<file path="config.mk">
export PLATFORM = asap7
export DESIGN_NAME = pipeline_ctrl_flat
export DESIGN_NICKNAME = d
export VERILOG_FILES = /design/src/rtl/pipeline_ctrl_pkg.sv /design/src/rtl/pipeline_ctrl_if.sv /design/src/rtl/pipeline_ctrl_hazard_detect.sv /design/src/rtl/pipeline_ctrl.sv /design/src/flat_wrapper.sv
export SDC_FILE = /design/constraint.sdc
export NUM_CORES = 1
export LEC_CHECK = 0
export BUFFER_PORTS_ARGS = -buffer_cell BUFx4_ASAP7_75t_R
export CAP_MARGIN = 20
export CORE_MARGIN = 0.75
export CORE_UTILIZATION = 35
export CORNER = WC
export DETAILED_ROUTE_END_ITERATION = 8
export GPL_ROUTABILITY_DRIVEN = 0
export SYNTH_ARGS = -nofsm -noshare
export SYNTH_HDL_FRONTEND = slang
export SYNTH_SLANG_ARGS = --single-unit
</file>
<file path="constraint.sdc">
# times in ps, capacitances in fF
create_clock -name clk -period 390 [get_ports clk]
set_input_delay 19.5 -clock clk [delete_from_list [all_inputs] [get_ports clk]]
set_output_delay 19.5 -clock clk [all_outputs]
set_load 2 [all_outputs]
</file>
<file path="src/rtl/pipeline_ctrl_pkg.sv">
// Shared types for the pipeline sequencing controller: FSM states and next-PC mux encoding.
package ctrl_pkg;

  typedef enum logic [1:0] {
    RUN   = 2'd0,
    DRAIN = 2'd1,
    TRAP  = 2'd2
  } ctrl_state_t;

  typedef logic [1:0] pc_sel_t;

  localparam pc_sel_t PC_PLUS4  = 2'b00;
  localparam pc_sel_t PC_BRANCH = 2'b01;
  localparam pc_sel_t PC_TRAP   = 2'b10;
  localparam pc_sel_t PC_MEPC   = 2'b11;

endpackage

</file>
<file path="src/rtl/pipeline_ctrl_if.sv">
// Pipeline-side bundle: hazard/branch/irq status into the controller, stall/flush/PC-select out.
interface pipeline_ctrl_if
  import ctrl_pkg::*;
#(
  parameter int XLEN = 32
);
  logic [4:0]      id_rs1_addr;
  logic [4:0]      id_rs2_addr;
  logic            id_use_rs1;
  logic            id_use_rs2;
  logic [4:0]      ex_rd_addr;
  logic            ex_mem_ren;
  logic            br_taken_EX;
  logic            mret_EX;
  logic [XLEN-1:0] pc_ID;
  logic            irq_pending;
  logic            irq_enable;
  logic            mem_busy;

  logic            stall_PC;
  logic            stall_ID;
  logic            flush_ID;
  logic            flush_EX;
  logic            freeze;
  pc_sel_t         pc_sel;
  logic [XLEN-1:0] mepc;
  logic            irq_ack;
  logic            in_handler;

  // master is the pipeline datapath, slave is the controller
  modport master (
    output id_rs1_addr, id_rs2_addr, id_use_rs1, id_use_rs2, ex_rd_addr, ex_mem_ren,
           br_taken_EX, mret_EX, pc_ID, irq_pending, irq_enable, mem_busy,
    input  stall_PC, stall_ID, flush_ID, flush_EX, freeze, pc_sel, mepc, irq_ack, in_handler
  );

  modport slave (
    input  id_rs1_addr, id_rs2_addr, id_use_rs1, id_use_rs2, ex_rd_addr, ex_mem_ren,
           br_taken_EX, mret_EX, pc_ID, irq_pending, irq_enable, mem_busy,
    output stall_PC, stall_ID, flush_ID, flush_EX, freeze, pc_sel, mepc, irq_ack, in_handler
  );

endinterface

</file>
<file path="src/rtl/pipeline_ctrl_hazard_detect.sv">
// Load-use hazard: a load in EX whose rd is read by the instruction in ID cannot be forwarded in time.
module hazard_detect (
  input  logic [4:0] id_rs1_addr,
  input  logic [4:0] id_rs2_addr,
  input  logic       id_use_rs1,
  input  logic       id_use_rs2,
  input  logic [4:0] ex_rd_addr,
  input  logic       ex_mem_ren,
  output logic       load_use
);

  logic w_hit_rs1;
  logic w_hit_rs2;

  assign w_hit_rs1 = id_use_rs1 & (ex_rd_addr == id_rs1_addr);
  assign w_hit_rs2 = id_use_rs2 & (ex_rd_addr == id_rs2_addr);
  // x0 is hardwired zero, so a load targeting it never creates a dependency
  assign load_use  = ex_mem_ren & (ex_rd_addr != 5'd0) & (w_hit_rs1 | w_hit_rs2);

endmodule

</file>
<file path="src/rtl/pipeline_ctrl.sv">
// Pipeline sequencing controller: load-use stalls, branch flushes, SRAM freeze and
// interrupt entry (drain -> trap redirect) / mret return.
module pipeline_ctrl
  import ctrl_pkg::*;
#(
  parameter int              XLEN         = 32,
  parameter int              DRAIN_CYCLES = 3,
  parameter logic [XLEN-1:0] TRAP_VEC     = 'h0000_0100
)(
  input  logic            clk,
  input  logic            rst_n,
  pipeline_ctrl_if.slave  bus
);

  localparam int CNT_W = (DRAIN_CYCLES > 1) ? $clog2(DRAIN_CYCLES) : 1;

  // The PC mux owns TRAP_VEC; this block only selects it, so just sanity-check it here.
  generate
    if (TRAP_VEC[1:0] != 2'b00) begin : g_bad_trap_vec
      $error("pipeline_ctrl: TRAP_VEC must be word aligned");
    end
    if (DRAIN_CYCLES < 1) begin : g_bad_drain
      $error("pipeline_ctrl: DRAIN_CYCLES must be at least 1");
    end
  endgenerate

  ctrl_state_t     r_state,      w_state_next;
  logic [CNT_W-1:0] r_cnt,       w_cnt_next;
  logic [XLEN-1:0] r_mepc,       w_mepc_next;
  logic            r_in_handler, w_in_handler_next;

  logic    w_load_use;
  logic    w_irq_accept;
  logic    w_stall_pc, w_stall_id, w_flush_id, w_flush_ex, w_freeze, w_irq_ack;
  pc_sel_t w_pc_sel;

  hazard_detect u_hazard_detect (
    .id_rs1_addr (bus.id_rs1_addr),
    .id_rs2_addr (bus.id_rs2_addr),
    .id_use_rs1  (bus.id_use_rs1),
    .id_use_rs2  (bus.id_use_rs2),
    .ex_rd_addr  (bus.ex_rd_addr),
    .ex_mem_ren  (bus.ex_mem_ren),
    .load_use    (w_load_use)
  );

  assign w_irq_accept = bus.irq_pending & bus.irq_enable & ~r_in_handler
                      & ~bus.br_taken_EX & ~bus.mret_EX;

  always_comb begin
    w_state_next      = r_state;
    w_cnt_next        = r_cnt;
    w_mepc_next       = r_mepc;
    w_in_handler_next = r_in_handler;
    w_stall_pc        = 1'b0;
    w_stall_id        = 1'b0;
    w_flush_id        = 1'b0;
    w_flush_ex        = 1'b0;
    w_freeze          = 1'b0;
    w_pc_sel          = PC_PLUS4;
    w_irq_ack         = 1'b0;

    if (!rst_n) begin
      w_flush_id = 1'b1;
      w_flush_ex = 1'b1;
    end else if (bus.mem_busy) begin
      // Whole pipeline holds; any pending redirect is re-evaluated once the SRAM is free
      w_freeze   = 1'b1;
      w_stall_pc = 1'b1;
      w_stall_id = 1'b1;
    end else begin
      unique case (r_state)
        RUN: begin
          if (bus.br_taken_EX) begin
            w_pc_sel   = PC_BRANCH;
            w_flush_id = 1'b1;
            w_flush_ex = 1'b1;
          end else if (bus.mret_EX) begin
            if (r_in_handler) begin
              w_pc_sel          = PC_MEPC;
              w_flush_id        = 1'b1;
              w_flush_ex        = 1'b1;
              w_in_handler_next = 1'b0;
            end
          end else if (w_irq_accept) begin
            // ID instruction is discarded and replayed from mepc after mret
            w_mepc_next  = bus.pc_ID;
            w_stall_pc   = 1'b1;
            w_flush_id   = 1'b1;
            w_flush_ex   = 1'b1;
            w_cnt_next   = CNT_W'(DRAIN_CYCLES - 1);
            w_state_next = DRAIN;
          end else if (w_load_use) begin
            w_stall_pc = 1'b1;
            w_stall_id = 1'b1;
            w_flush_ex = 1'b1;
          end
        end
        DRAIN: begin
          w_stall_pc = 1'b1;
          w_flush_id = 1'b1;
          w_flush_ex = 1'b1;
          if (r_cnt == '0) begin
            w_state_next = TRAP;
          end else begin
            w_cnt_next = r_cnt - 1'b1;
          end
        end
        TRAP: begin
          w_pc_sel          = PC_TRAP;
          w_flush_id        = 1'b1;
          w_irq_ack         = 1'b1;
          w_in_handler_next = 1'b1;
          w_state_next      = RUN;
        end
        default: w_state_next = RUN;
      endcase
    end
  end

  always_ff @(posedge clk) begin
    if (!rst_n) begin
      r_state      <= RUN;
      r_cnt        <= '0;
      r_mepc       <= '0;
      r_in_handler <= 1'b0;
    end else begin
      r_state      <= w_state_next;
      r_cnt        <= w_cnt_next;
      r_mepc       <= w_mepc_next;
      r_in_handler <= w_in_handler_next;
    end
  end

  assign bus.stall_PC   = w_stall_pc;
  assign bus.stall_ID   = w_stall_id;
  assign bus.flush_ID   = w_flush_id;
  assign bus.flush_EX   = w_flush_ex;
  assign bus.freeze     = w_freeze;
  assign bus.pc_sel     = w_pc_sel;
  assign bus.irq_ack    = w_irq_ack;
  assign bus.mepc       = r_mepc;
  assign bus.in_handler = r_in_handler;

endmodule

</file>
<file path="src/flat_wrapper.sv">
// flat-port wrapper written by rule: the top's interface ports become plain ports
module pipeline_ctrl_flat import ctrl_pkg::*;
#(
  parameter int              XLEN         = 32,
  parameter int              DRAIN_CYCLES = 3,
  parameter logic [XLEN-1:0] TRAP_VEC     = 'h0000_0100
)
  (clk, rst_n, bus_id_rs1_addr, bus_id_rs2_addr, bus_id_use_rs1, bus_id_use_rs2, bus_ex_rd_addr, bus_ex_mem_ren, bus_br_taken_EX, bus_mret_EX, bus_pc_ID, bus_irq_pending, bus_irq_enable, bus_mem_busy, bus_stall_PC, bus_stall_ID, bus_flush_ID, bus_flush_EX, bus_freeze, bus_pc_sel, bus_mepc, bus_irq_ack, bus_in_handler);
  pipeline_ctrl_if #(.XLEN(XLEN)) bus_i ();
  input  logic clk;
  input  logic rst_n;
  input wire logic [$bits(bus_i.id_rs1_addr)-1:0] bus_id_rs1_addr;
  input wire logic [$bits(bus_i.id_rs2_addr)-1:0] bus_id_rs2_addr;
  input wire logic [$bits(bus_i.id_use_rs1)-1:0] bus_id_use_rs1;
  input wire logic [$bits(bus_i.id_use_rs2)-1:0] bus_id_use_rs2;
  input wire logic [$bits(bus_i.ex_rd_addr)-1:0] bus_ex_rd_addr;
  input wire logic [$bits(bus_i.ex_mem_ren)-1:0] bus_ex_mem_ren;
  input wire logic [$bits(bus_i.br_taken_EX)-1:0] bus_br_taken_EX;
  input wire logic [$bits(bus_i.mret_EX)-1:0] bus_mret_EX;
  input wire logic [$bits(bus_i.pc_ID)-1:0] bus_pc_ID;
  input wire logic [$bits(bus_i.irq_pending)-1:0] bus_irq_pending;
  input wire logic [$bits(bus_i.irq_enable)-1:0] bus_irq_enable;
  input wire logic [$bits(bus_i.mem_busy)-1:0] bus_mem_busy;
  output wire logic [$bits(bus_i.stall_PC)-1:0] bus_stall_PC;
  output wire logic [$bits(bus_i.stall_ID)-1:0] bus_stall_ID;
  output wire logic [$bits(bus_i.flush_ID)-1:0] bus_flush_ID;
  output wire logic [$bits(bus_i.flush_EX)-1:0] bus_flush_EX;
  output wire logic [$bits(bus_i.freeze)-1:0] bus_freeze;
  output wire logic [$bits(bus_i.pc_sel)-1:0] bus_pc_sel;
  output wire logic [$bits(bus_i.mepc)-1:0] bus_mepc;
  output wire logic [$bits(bus_i.irq_ack)-1:0] bus_irq_ack;
  output wire logic [$bits(bus_i.in_handler)-1:0] bus_in_handler;
  assign bus_i.id_rs1_addr = bus_id_rs1_addr;
  assign bus_i.id_rs2_addr = bus_id_rs2_addr;
  assign bus_i.id_use_rs1 = bus_id_use_rs1;
  assign bus_i.id_use_rs2 = bus_id_use_rs2;
  assign bus_i.ex_rd_addr = bus_ex_rd_addr;
  assign bus_i.ex_mem_ren = bus_ex_mem_ren;
  assign bus_i.br_taken_EX = bus_br_taken_EX;
  assign bus_i.mret_EX = bus_mret_EX;
  assign bus_i.pc_ID = bus_pc_ID;
  assign bus_i.irq_pending = bus_irq_pending;
  assign bus_i.irq_enable = bus_irq_enable;
  assign bus_i.mem_busy = bus_mem_busy;
  assign bus_stall_PC = bus_i.stall_PC;
  assign bus_stall_ID = bus_i.stall_ID;
  assign bus_flush_ID = bus_i.flush_ID;
  assign bus_flush_EX = bus_i.flush_EX;
  assign bus_freeze = bus_i.freeze;
  assign bus_pc_sel = bus_i.pc_sel;
  assign bus_mepc = bus_i.mepc;
  assign bus_irq_ack = bus_i.irq_ack;
  assign bus_in_handler = bus_i.in_handler;
  pipeline_ctrl #(.XLEN(XLEN), .DRAIN_CYCLES(DRAIN_CYCLES), .TRAP_VEC(TRAP_VEC)) u_core (.clk(clk), .rst_n(rst_n), .bus(bus_i));
endmodule
</file>
Yosys cells after proc, flatten, opt, wreduce, memory -nomap -nowiden
Index checks and enable logic that the tools add are counted.
{ "classes": {"bitwise_logic": 13, "eq_ne": 10, "n_addsub": 1, "mux": 49, "reduce_logical": 10} }
{ "ops": {"columns": ["op", "count"], "rows": [
  ["$mux W1", 29],
  ["$mux W2", 13],
  ["$pmux W2 S2", 3],
  ["$eq A5 B5 Y1", 2],
  ["$reduce_and A5 Y1", 2],
  ["$and A1 B1 Y1", 8],
  ["$ne A2 B2 Y1 const B", 4],
  ["$pmux W1 S2", 4],
  ["$reduce_and A6 Y1", 1],
  ["$reduce_bool A5 Y1", 1],
  ["$logic_not A2 Y1", 2],
  ["$ne A2 B1 Y1 const B", 2],
  ["$not A1 Y1", 4],
  ["$reduce_and A4 Y1", 1],
  ["$reduce_bool A2 Y1", 2],
  ["$eq A2 B1 Y1 const B", 1],
  ["$eq A2 B2 Y1 const B", 1],
  ["$reduce_or A2 Y1", 1],
  ["$sub A2 B1 Y2 const B", 1],
  ["$or A1 B1 Y1", 1]
]} }
{ "word_totals": {"reg_bits": 37, "out_inout_bits": 41} }

Longest topological paths before layout
Gate-level depths: netlist of the first run.
{ "depth": {"ltp_word": 11, "ltp_mapped": 8} }

Hierarchy
From an unflattened synthesis of the first run, not the netlist that was laid out.
{ "hier_totals": {"cells_unflattened": 247, "hier_area_um2": 30.020} }
{ "by_module_without_submodules": {"columns": ["mod", "n_inst", "area_each_um2", "cells_each", "seq_area_each_um2"], "rows": [
  ["pipeline_ctrl", 1, 27.644, 230, 10.789],
  ["hazard_detect", 1, 2.377, 17, 0.000]
]} }

Least setup slack after synthesis of the first run
OpenSTA, ideal clock, no wires.
{ "synth_path": {"kind": "register -> register", "startpoint": "register u_core.r_in_handler (netlist: u_core.bus.in_handler)", "endpoint": "register u_core.r_mepc[0] (netlist: u_core.bus.mepc[0])", "n_path_buf": 3, "path_stages_with_launch": 9, "t_required_ps": 363.2, "slack_ps": 8.7, "arrival_time_ps": 354.4, "setup_time_ps": 26.8, "cell_sequence": "DFFHQNx1 AND3x4 NAND2x2 OR3x2 BUFx12f BUFx12f NAND2x1 OA211x2 BUFx6f"} }
{ "synth_between": {"elab_chain_len": 5} }
{ "synth_lines": {"columns": ["item", "line_no", "source"], "rows": [
  ["from (decl)", "pipeline_ctrl.sv:30", "logic r_in_handler, w_in_handler_next;"],
  ["from (signal assigned)", "pipeline_ctrl.sv:131", "r_in_handler <= w_in_handler_next;"],
  ["$not A1 Y1", "pipeline_ctrl.sv:47", "assign w_irq_accept = bus.irq_pending & bus.irq_enable & ~r_in_handler"],
  ["$and A1 B1 Y1", "pipeline_ctrl.sv:47", null],
  ["$and A1 B1 Y1 (2 in a row)", "pipeline_ctrl.sv:48", "& ~bus.br_taken_EX & ~bus.mret_EX;"],
  ["$reduce_and A5 Y1 (no source line)", null, null],
  ["to (signal assigned)", "pipeline_ctrl.sv:130", "r_mepc <= w_mepc_next;"],
  ["to (decl)", "pipeline_ctrl.sv:29", "logic [XLEN-1:0] r_mepc, w_mepc_next;"]
]} }
No other way between the ends.
A chain may end at the register's enable or synchronous reset.

Worst setup path after layout of the first run
{ "layout_path": {"startpoint": "register u_core.r_in_handler (netlist: u_core.bus.in_handler)", "endpoint": "register u_core.r_mepc[15] (netlist: u_core.bus.mepc[15])"} }
The elaborated chain is that of the path after synthesis.

==> metrics.txt, run 1 <==
GR M4 Demand/Resource 3.09%; DRC violation count after routing 0; Worst Setup Slack, final -20.3 ps; count of H-tree levels built during CTS 2; post-route cell area 44.7 um^2; cts bufs inserted 5; Overall Power 0.213 mW; gr busiest metal M2; wire length of the first global-routing pass 998 um; total standard cell area after synthesis 31.9 um^2; clock latency reported for the late side of the worst-skew pair 79 ps; pin count of the biggest net entering global routing 36; cell repeated most along the worst path BUFx6f_ASAP7_75t_R; number of max-cap violations 0; result of the run complete, but fails checks; Mean Syn Cell Area 0.127 um^2; Cell Pwr Density 4760 nW/um^2; root buffer cell BUFx2_ASAP7_75t_R; total M3 wirelength after detailed routing 278 um; Core Box Area about 90 um^2; worst-case clock skew 7.53 ps; unique cell type count in the Yosys netlist 25; setup repair after global routing missed its margin true; final HPWL from detailed placement 446 um; M3 GRT Util 12.0%; fraction of layout cells with a size suffix above 1 61.6%; hold_ws between 6 and 7 ps; Synth warnings 1; Routed WL per cell 1.45 um; Final setup violation count 26; worst-case headroom to the max-slew limit roughly two thirds; final instance count without filler cells 432; worst vdd ir 1510 uV; leakage power 733 nW; length of routed wiring on M2 259 um; antenna diode count 0; family with the most delay on the worst path simple AND/OR/NAND/NOR gates; number of optimization iterations in the first detailed-route pass 2; longest individual stage delay on the worst path 96 ps; sink count of the clock tree 37; cell with the largest stage delay on the worst path DFFHQNx1_ASAP7_75t_R; timing-limited maximum frequency 2440 MHz; kind of critical path reg -> reg; #FFs+latches synth 37; Critical Path Sink Type flop; leading post-synthesis cells by cell area DFFHQNx1_ASAP7_75t_R (34%), OA211x2_ASAP7_75t_R (12%), NAND2x1_ASAP7_75t_R (9.9%), BUFx6f_ASAP7_75t_R (9.6%), INVx1_ASAP7_75t_R (5.6%); Initial Utilization 35.6%; share of the clock period used by the worst path 105%; area post-placement 38.3 um^2; number of global-route vias before repair 2419; number of nets in the final layout ~420; crit path buf inv count 4; failing checks setup timing; proportion of synthesized chip area in sequential cells around 34%; number of buffers on the longest clock path 2; Vert. Die Dim ~11 um; overall die width 11.1 um; number of antenna-violating nets in the routed design 0; nature of the critical path startpoint flop; GR Layer Usage M2 about 13%; Data arrival, critical path a little under 500 ps; area overhead of the layout relative to synthesis 39.9%; portion of synthesized cell area occupied by the leading cell type about a third; total routing resource utilization after global routing 6.11%; cell-by-cell listing of the critical path AND3x4 > NAND2x2 > BUFx3 > OR3x2 > BUFx6f > BUFx6f > BUFx12f > OA211x2; setup tns final -395 ps; detailed router's first-iteration violation count 75; number of fillers in the final layout between 400 and 500; Cell Rows 35; total number of vias between 2k and 2.5k; placed insts approximately 380; detailed-route vias per instance around 5.4; path category of the worst min-delay check in -> reg; post-synth top area cell DFFHQNx1_ASAP7_75t_R; worst-margin pin slew 106 ps; clock tree from TritonCTS built; max-slew violation count 0; required time at the endpoint of the critical path 470 ps; count of final hold-check violations 0; peak fanout along the critical path 9; leftover overflow at the end of global routing 0; Die Area between 100 and 150 um^2; Post-Route WL 625 um; synthesized instance count ~250; clock edge transition at the registers on the reported setup and hold paths 58 ps; I/O Pins 98; post-synthesis net count between 300 and 400; total M4 wirelength after detailed routing 58 um; min cycle time layout just over 400 ps; number of buffer cells added on primary ports 97
==> cells in the mapped netlist, drive strengths merged <==
| library cell | instances |
|---|---|
| AO22 | 2 |
| OR3 | 2 |
| DFFHQN | 37 |
| AO32 | 2 |
| OA21 | 3 |
| AO21 | 9 |
| NOR2 | 1 |
| AOI21 | 1 |
| NAND2 | 37 |
| AND2 | 9 |
| BUF | 48 |
| OR4 | 1 |
| AND4 | 6 |
| INV | 42 |
| OA211 | 34 |
| XNOR2 | 10 |
| AND3 | 6 |
| AO221 | 1 |
==> stage by stage <==
stage                     utilization [%]  setup WS, ps
after floorplan                         -          8.72
after global placement               42.6          29.1
after detailed placement             42.6          21.9
after CTS                            47.2         -11.0
after global routing                 49.7         -25.3
final                                49.7         -20.3
==> layer usage <==
metal	part of all wire (%)	vias up
M7	0	-
M6	0	0
M5	4.5	0
M4	9.3	47
M3	44	146
M2	41	1157
M1	-	998
==> report_power, final <==
| part | total, mW | leakage, nW | internal (mW) | switching (mW) |
|---|---|---|---|---|
| sequential | 0.0919 | 94.1 | 0.0905 | 0.00130 |
| clock | 0.0784 | 23.1 | 0.0472 | 0.0312 |
| combinational | 0.0422 | 615 | 0.0280 | 0.0136 |
| total | 0.213 | 733 | 0.166 | 0.0461 |
==> final timing paths <==
path | start | to | slack, ps | depth (start not counted)
hold reg to reg | u_core.bus.mepc[11] | u_core.bus.mepc[11] | 123 | 2
setup reg to reg | u_core.bus.in_handler | u_core.bus.mepc[15] | -20 | 8
setup / recovery | u_core.bus.in_handler | u_core.bus.mepc[15] | -20 | 8
hold / removal | bus_mem_busy | u_core.r_state[1] | 6 | 3
==> layout make-up <==
| cell class | count | area, um^2 | area share, % |
|---|---|---|---|
| clock buffer | 8 | 1.21 | 2.71 |
| tap | 70 | 2.04 | 4.57 |
| timing repair buffer | 151 | 15.3 | 34.3 |
| sequential | 37 | 10.8 | 24.2 |
| multi-input combinational | 124 | 13.4 | 30.1 |
| inverter | 42 | 1.85 | 4.15 |
==> layout by cell type, fill, tap and decap left out, types with 5 or more instances in the layout <==
cell and count:
BUFx12f_ASAP7_75t_R 5, XNOR2x2_ASAP7_75t_R 10, NAND2x1_ASAP7_75t_R 32, AO21x1_ASAP7_75t_R 9
BUFx3_ASAP7_75t_R 5, DFFHQNx1_ASAP7_75t_R 37, AND4x1_ASAP7_75t_R 6, AND2x2_ASAP7_75t_R 8
NAND2x2_ASAP7_75t_R 5, BUFx2_ASAP7_75t_R 44, INVx1_ASAP7_75t_R 41, BUFx4_ASAP7_75t_R 93
BUFx6f_ASAP7_75t_R 7, OA211x2_ASAP7_75t_R 34, AND3x1_ASAP7_75t_R 5
==> state kept, by name (all words and copies together), names as in the netlist <==
signal / cells
u_core.bus.mepc: 32
u_core.r_cnt: 2
u_core.r_state: 2
u_core.bus.in_handler: 1
==> worst reg2reg max path: cells and delay by family (launching register included) <==
kind | cells | stage delay (ps)
flip-flops | 1 | 96
buffers and inverters | 4 | 130
AO/OA/AOI/OAI | 1 | 49
AND/OR/NAND/NOR | 3 | 136
==> kinds of logic (layout without fill, tap and decap cells) <==
group           count (synthesis)  count (layout)  share of synthesized area (%)
xor+xnor                       10              10                           5.02
compound gates                 52              52                           18.2
buf+inv                        90             201                           25.1
simple gates                   62              62                           17.9
flops                          37              37                           33.8
==> timing repair <==
item,4_1_cts,5_1_grt
endpoints found under the hold margin,32,1
cloned,0,4
pin swaps,5,10
resized for setup,12,25
setup buffers,3,7
hold buffers,32,1
setup endpoints to repair,5,38
(Power assumes the default switching activity.)
==> run 2, diff against run 1 <==
==> constraint.sdc (replaced) <==
# times in ps, capacitances in fF
create_clock -name clk -period 390 [get_ports clk]
set_input_delay 78 -clock clk [delete_from_list [all_inputs] [get_ports clk]]
set_output_delay 78 -clock clk [all_outputs]
set_load 2 [all_outputs]
==> run 2 against run 1 <==
Count of clock-buffer cells in the layout is 3 lower; critical path depth is 2 lower; core utilization is 2.0 points lower; flip-flop and latch count stayed put; total power is 16% lower; clock power is 40% lower; highest routed layer unchanged; clock skew is 0.49 ps higher; maximum frequency is 9.2% lower; the flow still finishes with violations (setup timing); combinational power is 6.4% lower; sequential power hardly changed; worst hold slack better by 38 ps; critical endpoint is now bus_flush_ID; cell count is 4.4% lower.
==> metrics.txt, run 2 (synthesis results as in run 1) <==
GR M4 Demand/Resource 2.60% (-0.49 points); result of the run complete, but fails checks; number of global-route vias before repair 2292 (-5.3%); number of antenna-violating nets in the routed design 0 (unchanged); final HPWL from detailed placement 444 um (-0.47%); combinational group share of total power 22.1% (+2.2 points); Int Pwr 0.130 mW (-21%); DRC violation count after routing 0 (unchanged); antenna diode count 0 (unchanged); Cell Rows 35 (unchanged); Routed WL per cell 1.54 um (+6.4%); root buffer cell BUFx2_ASAP7_75t_R; leakage power 716 nW (-2.3%); Hold Path Origin rst_n; worst-margin pin slew 115 ps (+9.04 ps); Setup crit start u_core.bus.in_handler; GR Layer Usage M2 13.0% (+0.032 points); timing-limited maximum frequency 2210 MHz (-9.2%); detailed-route vias per instance 5.59 (+2.9%); area overhead of the layout relative to synthesis 34.3%; leftover overflow at the end of global routing 0 (unchanged); Vert. Die Dim 11.1 um (unchanged); number of max-cap violations 0 (unchanged); share of the clock period used by the worst path 116% (+11 points); post-route cell area 42.9 um^2 (-4.0%); total routing resource utilization after global routing 5.82% (-0.30 points); Cell Pwr Density 4160 nW/um^2 (-13%); Final setup violation count 40 (+54%); Net Sw Frac 26.6% (+4.9 points); Core Box Area 89.8 um^2 (unchanged); Post-Route WL 636 um (+1.8%); hold_ws 44.1 ps (+38.0 ps); Die Area 122 um^2 (unchanged); cts bufs inserted 5 (unchanged); net switching power figure 0.0475 mW (+3.0%); path category of the worst min-delay check in -> reg; Clk pwr share 26.3% (-11 points); Critical Path Sink Type output port; most frequent cells in the layout BUFx4_ASAP7_75t_R (90), INVx1_ASAP7_75t_R (41), DFFHQNx1_ASAP7_75t_R (37); count of final hold-check violations 0 (unchanged); Worst Setup Slack, final -61.8 ps (-41.5 ps); wire length of the first global-routing pass 945 um (-5.3%); overall die width 11.1 um (unchanged); number of buffer cells added on primary ports 97 (unchanged); peak fanout along the critical path 3 (-6); total number of vias 2309 (-1.7%); nature of the critical path startpoint flop; number of buffers on the longest clock path 2 (unchanged); Placement Setup Slack -42.9 ps (-64.8 ps); clock tree from TritonCTS built; clock edge transition at the registers on the reported setup and hold paths 62 ps (+4 ps); clock latency reported for the late side of the worst-skew pair 81 ps (+2 ps); max-slew violation count 0 (unchanged); count of H-tree levels built during CTS 2 (unchanged); setup tns final -1558 ps (-1164 ps); kind of critical path reg -> out; M3 GRT Util 11.1% (-0.91 points); I/O Pins 98 (unchanged); worst-case headroom to the max-slew limit 64.1% (-2.8 points); area post-placement 38.9 um^2 (+1.4%); Data arrival, critical path 374 ps (-116 ps); required time at the endpoint of the critical path 312 ps (-158 ps); worst vdd ir 1440 uV (-4.9%); number of nets in the final layout 399 (-4.5%); commonest non-fill, non-tap cell in the layout BUFx4_ASAP7_75t_R; worst-case clock skew 8.02 ps (+0.490 ps); detailed router's first-iteration violation count 64 (-15%); final standard cell utilization of the core 47.8% (-2.0 points); Initial Utilization 35.6% (unchanged); failing checks setup timing; Reg2Reg Launch Point u_core.bus.in_handler; Overall Power 0.178 mW (-16%); pin count of the biggest net entering global routing 30 (-17%); setup repair after global routing missed its margin true; Largest register FFs 32 (unchanged); placed insts 383 (+1.6%); final instance count without filler cells 413 (-4.4%); gr busiest metal M2; sink count of the clock tree 37 (unchanged); CTS hold repair buffers 0 (-100%); fraction of layout cells with a size suffix above 1 60.6% (-0.96 points); min cycle time layout 452 ps (+41.5 ps); share of total power in sequential cells 51.6% (+8.4 points); number of optimization iterations in the first detailed-route pass 3 (+1)
run 2: cell types whose count changed in the layout (fill, tap and decap cells not counted), sizes merged:
cell,delta
INV,+3
BUF,-22
run 2: cell type report:
cell class | count | area (um^2)
tap | 70 | 2.04
clock inverter | 3 | 0.262
clock buffer | 5 | 0.365
timing repair buffer | 132 | 13.9
multi-input combinational | 124 | 13.7
fill | 475 | 46.9
sequential | 37 | 10.8
inverter | 42 | 1.85
run 2: timing repair:
action,4_1_cts,5_1_grt
endpoints found under the hold margin,0,0
endpoints found under the setup margin,7,39
pin swaps,8,16
setup buffers,9,10
gates resized for setup,11,30
cloned,0,4
run 2: worst max-delay path, stage by stage (launching register included):
cell and delay (ps):
DFFHQNx1_ASAP7_75t_R 97, BUFx3_ASAP7_75t_R 37, OA21x2_ASAP7_75t_R 41, AND4x1_ASAP7_75t_R 27, AO21x1_ASAP7_75t_R 38, NAND2x1_ASAP7_75t_R 22
BUFx6f_ASAP7_75t_R 29
run 2: power by group through the flow:
stage,clock [mW],combinational (mW),sequential [mW]
global route,0.0503,0.0412,0.0922
detailed placement,0,0.0364,0.0957
CTS,0.0487,0.0373,0.0919
floorplan,0,0.0218,0.0955
finish,0.0469,0.0395,0.0920
global placement,0,0.0363,0.0957
run 2: final timing paths:
path                         end  slack [ps]  cells past startpoint
max                 bus_flush_ID         -62                      6
max reg2reg  u_core.bus.mepc[30]         -45                      9
min reg2reg  u_core.bus.mepc[24]         122                      2
min            u_core.r_state[0]          44                      3
run 2: metal layers:
| layer | share of wire [%] | wire length, um |
|---|---|---|
| M2 | 41 | 260 |
| M5 | 4.2 | 27 |
| M6 | 0 | 0 |
| M4 | 9.3 | 59 |
| M7 | 0 | 0 |
| M3 | 45 | 289 |
==> run 3, diff against run 2 <==
--- a/config.mk
+++ b/config.mk
@@ -8,10 +8,11 @@
 export BUFFER_PORTS_ARGS = -buffer_cell BUFx4_ASAP7_75t_R
 export CAP_MARGIN = 20
 export CORE_MARGIN = 0.75
-export CORE_UTILIZATION = 35
+export CORE_UTILIZATION = 41
 export CORNER = WC
 export DETAILED_ROUTE_END_ITERATION = 8
 export GPL_ROUTABILITY_DRIVEN = 0
+export PLACE_DENSITY = 0.72
 export SYNTH_ARGS = -nofsm -noshare
 export SYNTH_HDL_FRONTEND = slang
 export SYNTH_SLANG_ARGS = --single-unit
==> run 3 against run 2 <==
The run still ends with setup timing unresolved; critical path depth is the same; design area increased by 3.6%; clock skew shrank 1.1 ps; maximum frequency grew 0.12%; wire length fell by 1.3%; largest cell class unchanged; largest power group unchanged; highest routed layer unchanged.
==> metrics.txt, run 3 (synthesis results as in run 1) <==
number of global-route vias before repair 2321 (+1.3%); count of final hold-check violations 0 (unchanged); clock latency reported for the late side of the worst-skew pair 79 ps (-2 ps); Placement Setup Slack -42.3 ps (+0.661 ps); root buffer cell BUFx2_ASAP7_75t_R; cts bufs inserted 5 (unchanged); longest individual stage delay on the worst path 95 ps (about the same); commonest non-fill, non-tap cell in the layout BUFx4_ASAP7_75t_R; number of nets in the final layout 402 (+0.75%); Data arrival, critical path 373 ps (about the same); share of the clock period used by the worst path 116% (-0.14 points); peak fanout along the critical path 3 (unchanged); I/O Pins 98 (unchanged); family with the most delay on the worst path flip-flops; area post-placement 38.9 um^2 (about the same); clock edge transition at the registers on the reported setup and hold paths 56 ps (-5 ps); CTS hold repair buffers 0 (unchanged); count of H-tree levels built during CTS 2 (unchanged); number of max-cap violations 0 (unchanged); crit path buf inv count 2 (unchanged); Core Box Area 76.0 um^2 (-15%); pin count of the biggest net entering global routing 29 (-3.3%); worst-margin pin slew 101 ps (-13.8 ps); post-route cell area 44.4 um^2 (+3.6%); number of optimization iterations in the first detailed-route pass 3 (unchanged); Reg2Reg Launch Point u_core.bus.in_handler; leakage power 769 nW (+7.3%); placed insts 378 (-1.3%); wire length of the first global-routing pass 972 um (+2.9%); final HPWL from detailed placement 438 um (-1.4%); Worst Setup Slack, final -61.3 ps (+0.535 ps); r2r worst-path depth 9 (unchanged); DRC violation count after routing 0 (unchanged); hold-critical path endpoint u_core.r_state[0]; Cell Pwr Density 4740 nW/um^2 (+14%); number of buffer cells added on primary ports 97 (unchanged); number of buffers on the longest clock path 2 (unchanged); Die Area 107 um^2 (-13%); total number of vias 2325 (+0.69%); kind of critical path reg -> out; Largest register FFs 32 (unchanged); worst-case clock skew 6.96 ps (-1.06 ps); worst vdd ir 2000 uV (+39%); Post-Route WL 628 um (-1.3%); timing-limited maximum frequency 2220 MHz (+0.12%); most frequent cells in the layout BUFx4_ASAP7_75t_R (90), INVx1_ASAP7_75t_R (40), DFFHQNx1_ASAP7_75t_R (37); overall die width 10.3 um (-6.6%); Initial Utilization 42.0% (+6.4 points); cell with the largest stage delay on the worst path DFFHQNx1_ASAP7_75t_R; Critical R2R Capture u_core.bus.mepc[6]; worst hold stages 3 (unchanged); Hold Path Origin rst_n; Critical Path Sink Type output port; register-to-register path setup slack -49 ps (-3 ps); detailed router's first-iteration violation count 37 (-42%); Vert. Die Dim 10.3 um (-6.6%); nature of the critical path startpoint flop; fraction of layout cells with a size suffix above 1 63.0% (+2.4 points); number of antenna-violating nets in the routed design 0 (unchanged); Routed WL per cell 1.53 um (-0.54%); antenna diode count 0 (unchanged); Final setup violation count 40 (unchanged); clock tree from TritonCTS built; setup repair after global routing missed its margin true; path category of the worst min-delay check in -> reg; number of fillers in the final layout 418 (-12%); Cell Rows 32 (-8.6%); worst-case headroom to the max-slew limit 68.4% (+4.3 points); sink count of the clock tree 37 (unchanged); detailed-route vias per instance 5.67 (+1.4%); area overhead of the layout relative to synthesis 39.2%; failing checks setup timing; max-slew violation count 0 (unchanged); total routing resource utilization after global routing 6.79% (+0.97 points); final instance count without filler cells 410 (-0.73%); result of the run complete, but fails checks; storage element area 10.8 um^2 (unchanged); required time at the endpoint of the critical path 312 ps (about the same); total area of multi-input combinational cells 14.0 um^2 (+2.5%); cell-by-cell listing of the critical path BUFx3 > OA21x2 > AND4x1 > AO21x1 > NAND2x1 > BUFx6f; min cycle time layout 451 ps (-0.535 ps); leftover overflow at the end of global routing 0 (unchanged); Overall Power 0.211 mW (+18%)
==> run 3: cell count changes in the layout (fill, tap and decap cells not counted), moves of 2 or more <==
cell,change
BUFx6f_ASAP7_75t_R,+7
NAND2x1_ASAP7_75t_R,-7
NAND2x2_ASAP7_75t_R,+7
INVx3_ASAP7_75t_R,-2
BUFx10_ASAP7_75t_R,+2
BUFx3_ASAP7_75t_R,-3
BUFx4f_ASAP7_75t_R,-2
==> run 3: area by class of cell <==
class,count,share of cell area [%]
repair buffers,135,33.1
multi-input cells,124,31.5
flip-flops and latches,37,24.3
inverters,42,4.20
well taps,64,4.20
clock buffers,8,2.72
==> run 3: worst max path at each step <==
stage / from / end / slack, ps / cells after the start
floorplan: u_core.bus.in_handler / u_core.bus.mepc[0] / 9 / 8
global placement: bus_ex_rd_addr[2] / bus_flush_EX / -41 / 7
finish: u_core.bus.in_handler / bus_flush_ID / -61 / 6
detailed placement: bus_ex_rd_addr[2] / bus_flush_EX / -42 / 7
global route: u_core.bus.in_handler / bus_flush_ID / -76 / 6
CTS: u_core.bus.in_handler / bus_flush_ID / -66 / 6
==> run 3: power breakdown <==
group	internal [mW]	total [mW]	switching, mW
logic	0.0264	0.0402	0.0132
clock network	0.0472	0.0783	0.0311
registers	0.0905	0.0921	0.00151
total	0.164	0.211	0.0458
==> run 3: metrics by stage <==
step / util, % / TNS [ps] / hold WS [ps]
2_1_floorplan: - / 0 / 116
5_1_grt: 58.4 / -1952 / 40.5
4_1_cts: 54.2 / -381 / 45.0
3_5_place_dp: 51.1 / -90.7 / 124
3_3_place_gp: 51.1 / -86.6 / 123
6_report: 58.4 / -1564 / 47.8
==> run 3: tightest hold or removal path: cells and delay by family <==
family	cells	cell delay (ps)
buf+inv	2	63
compound gates	1	14
==> run 3: repair_timing <==
action                                  CTS  global route
pin swaps                                 6            18
setup buffers                            10             8
cloned                                    0             7
endpoints found under the hold margin     0             0
endpoints found under the setup margin    7            36
resized for setup                        13            46
==> run 3: metal layers <==
layer / up-vias / wire length [um] / track usage [%]
M6: 0 / 0 / 0
M4: 45 / 66 / 3.45
M2: 1156 / 258 / 15.3
M7: - / 0 / 0
M3: 158 / 278 / 12.3
M5: 0 / 24 / 2.11
M1: 966 / - / -
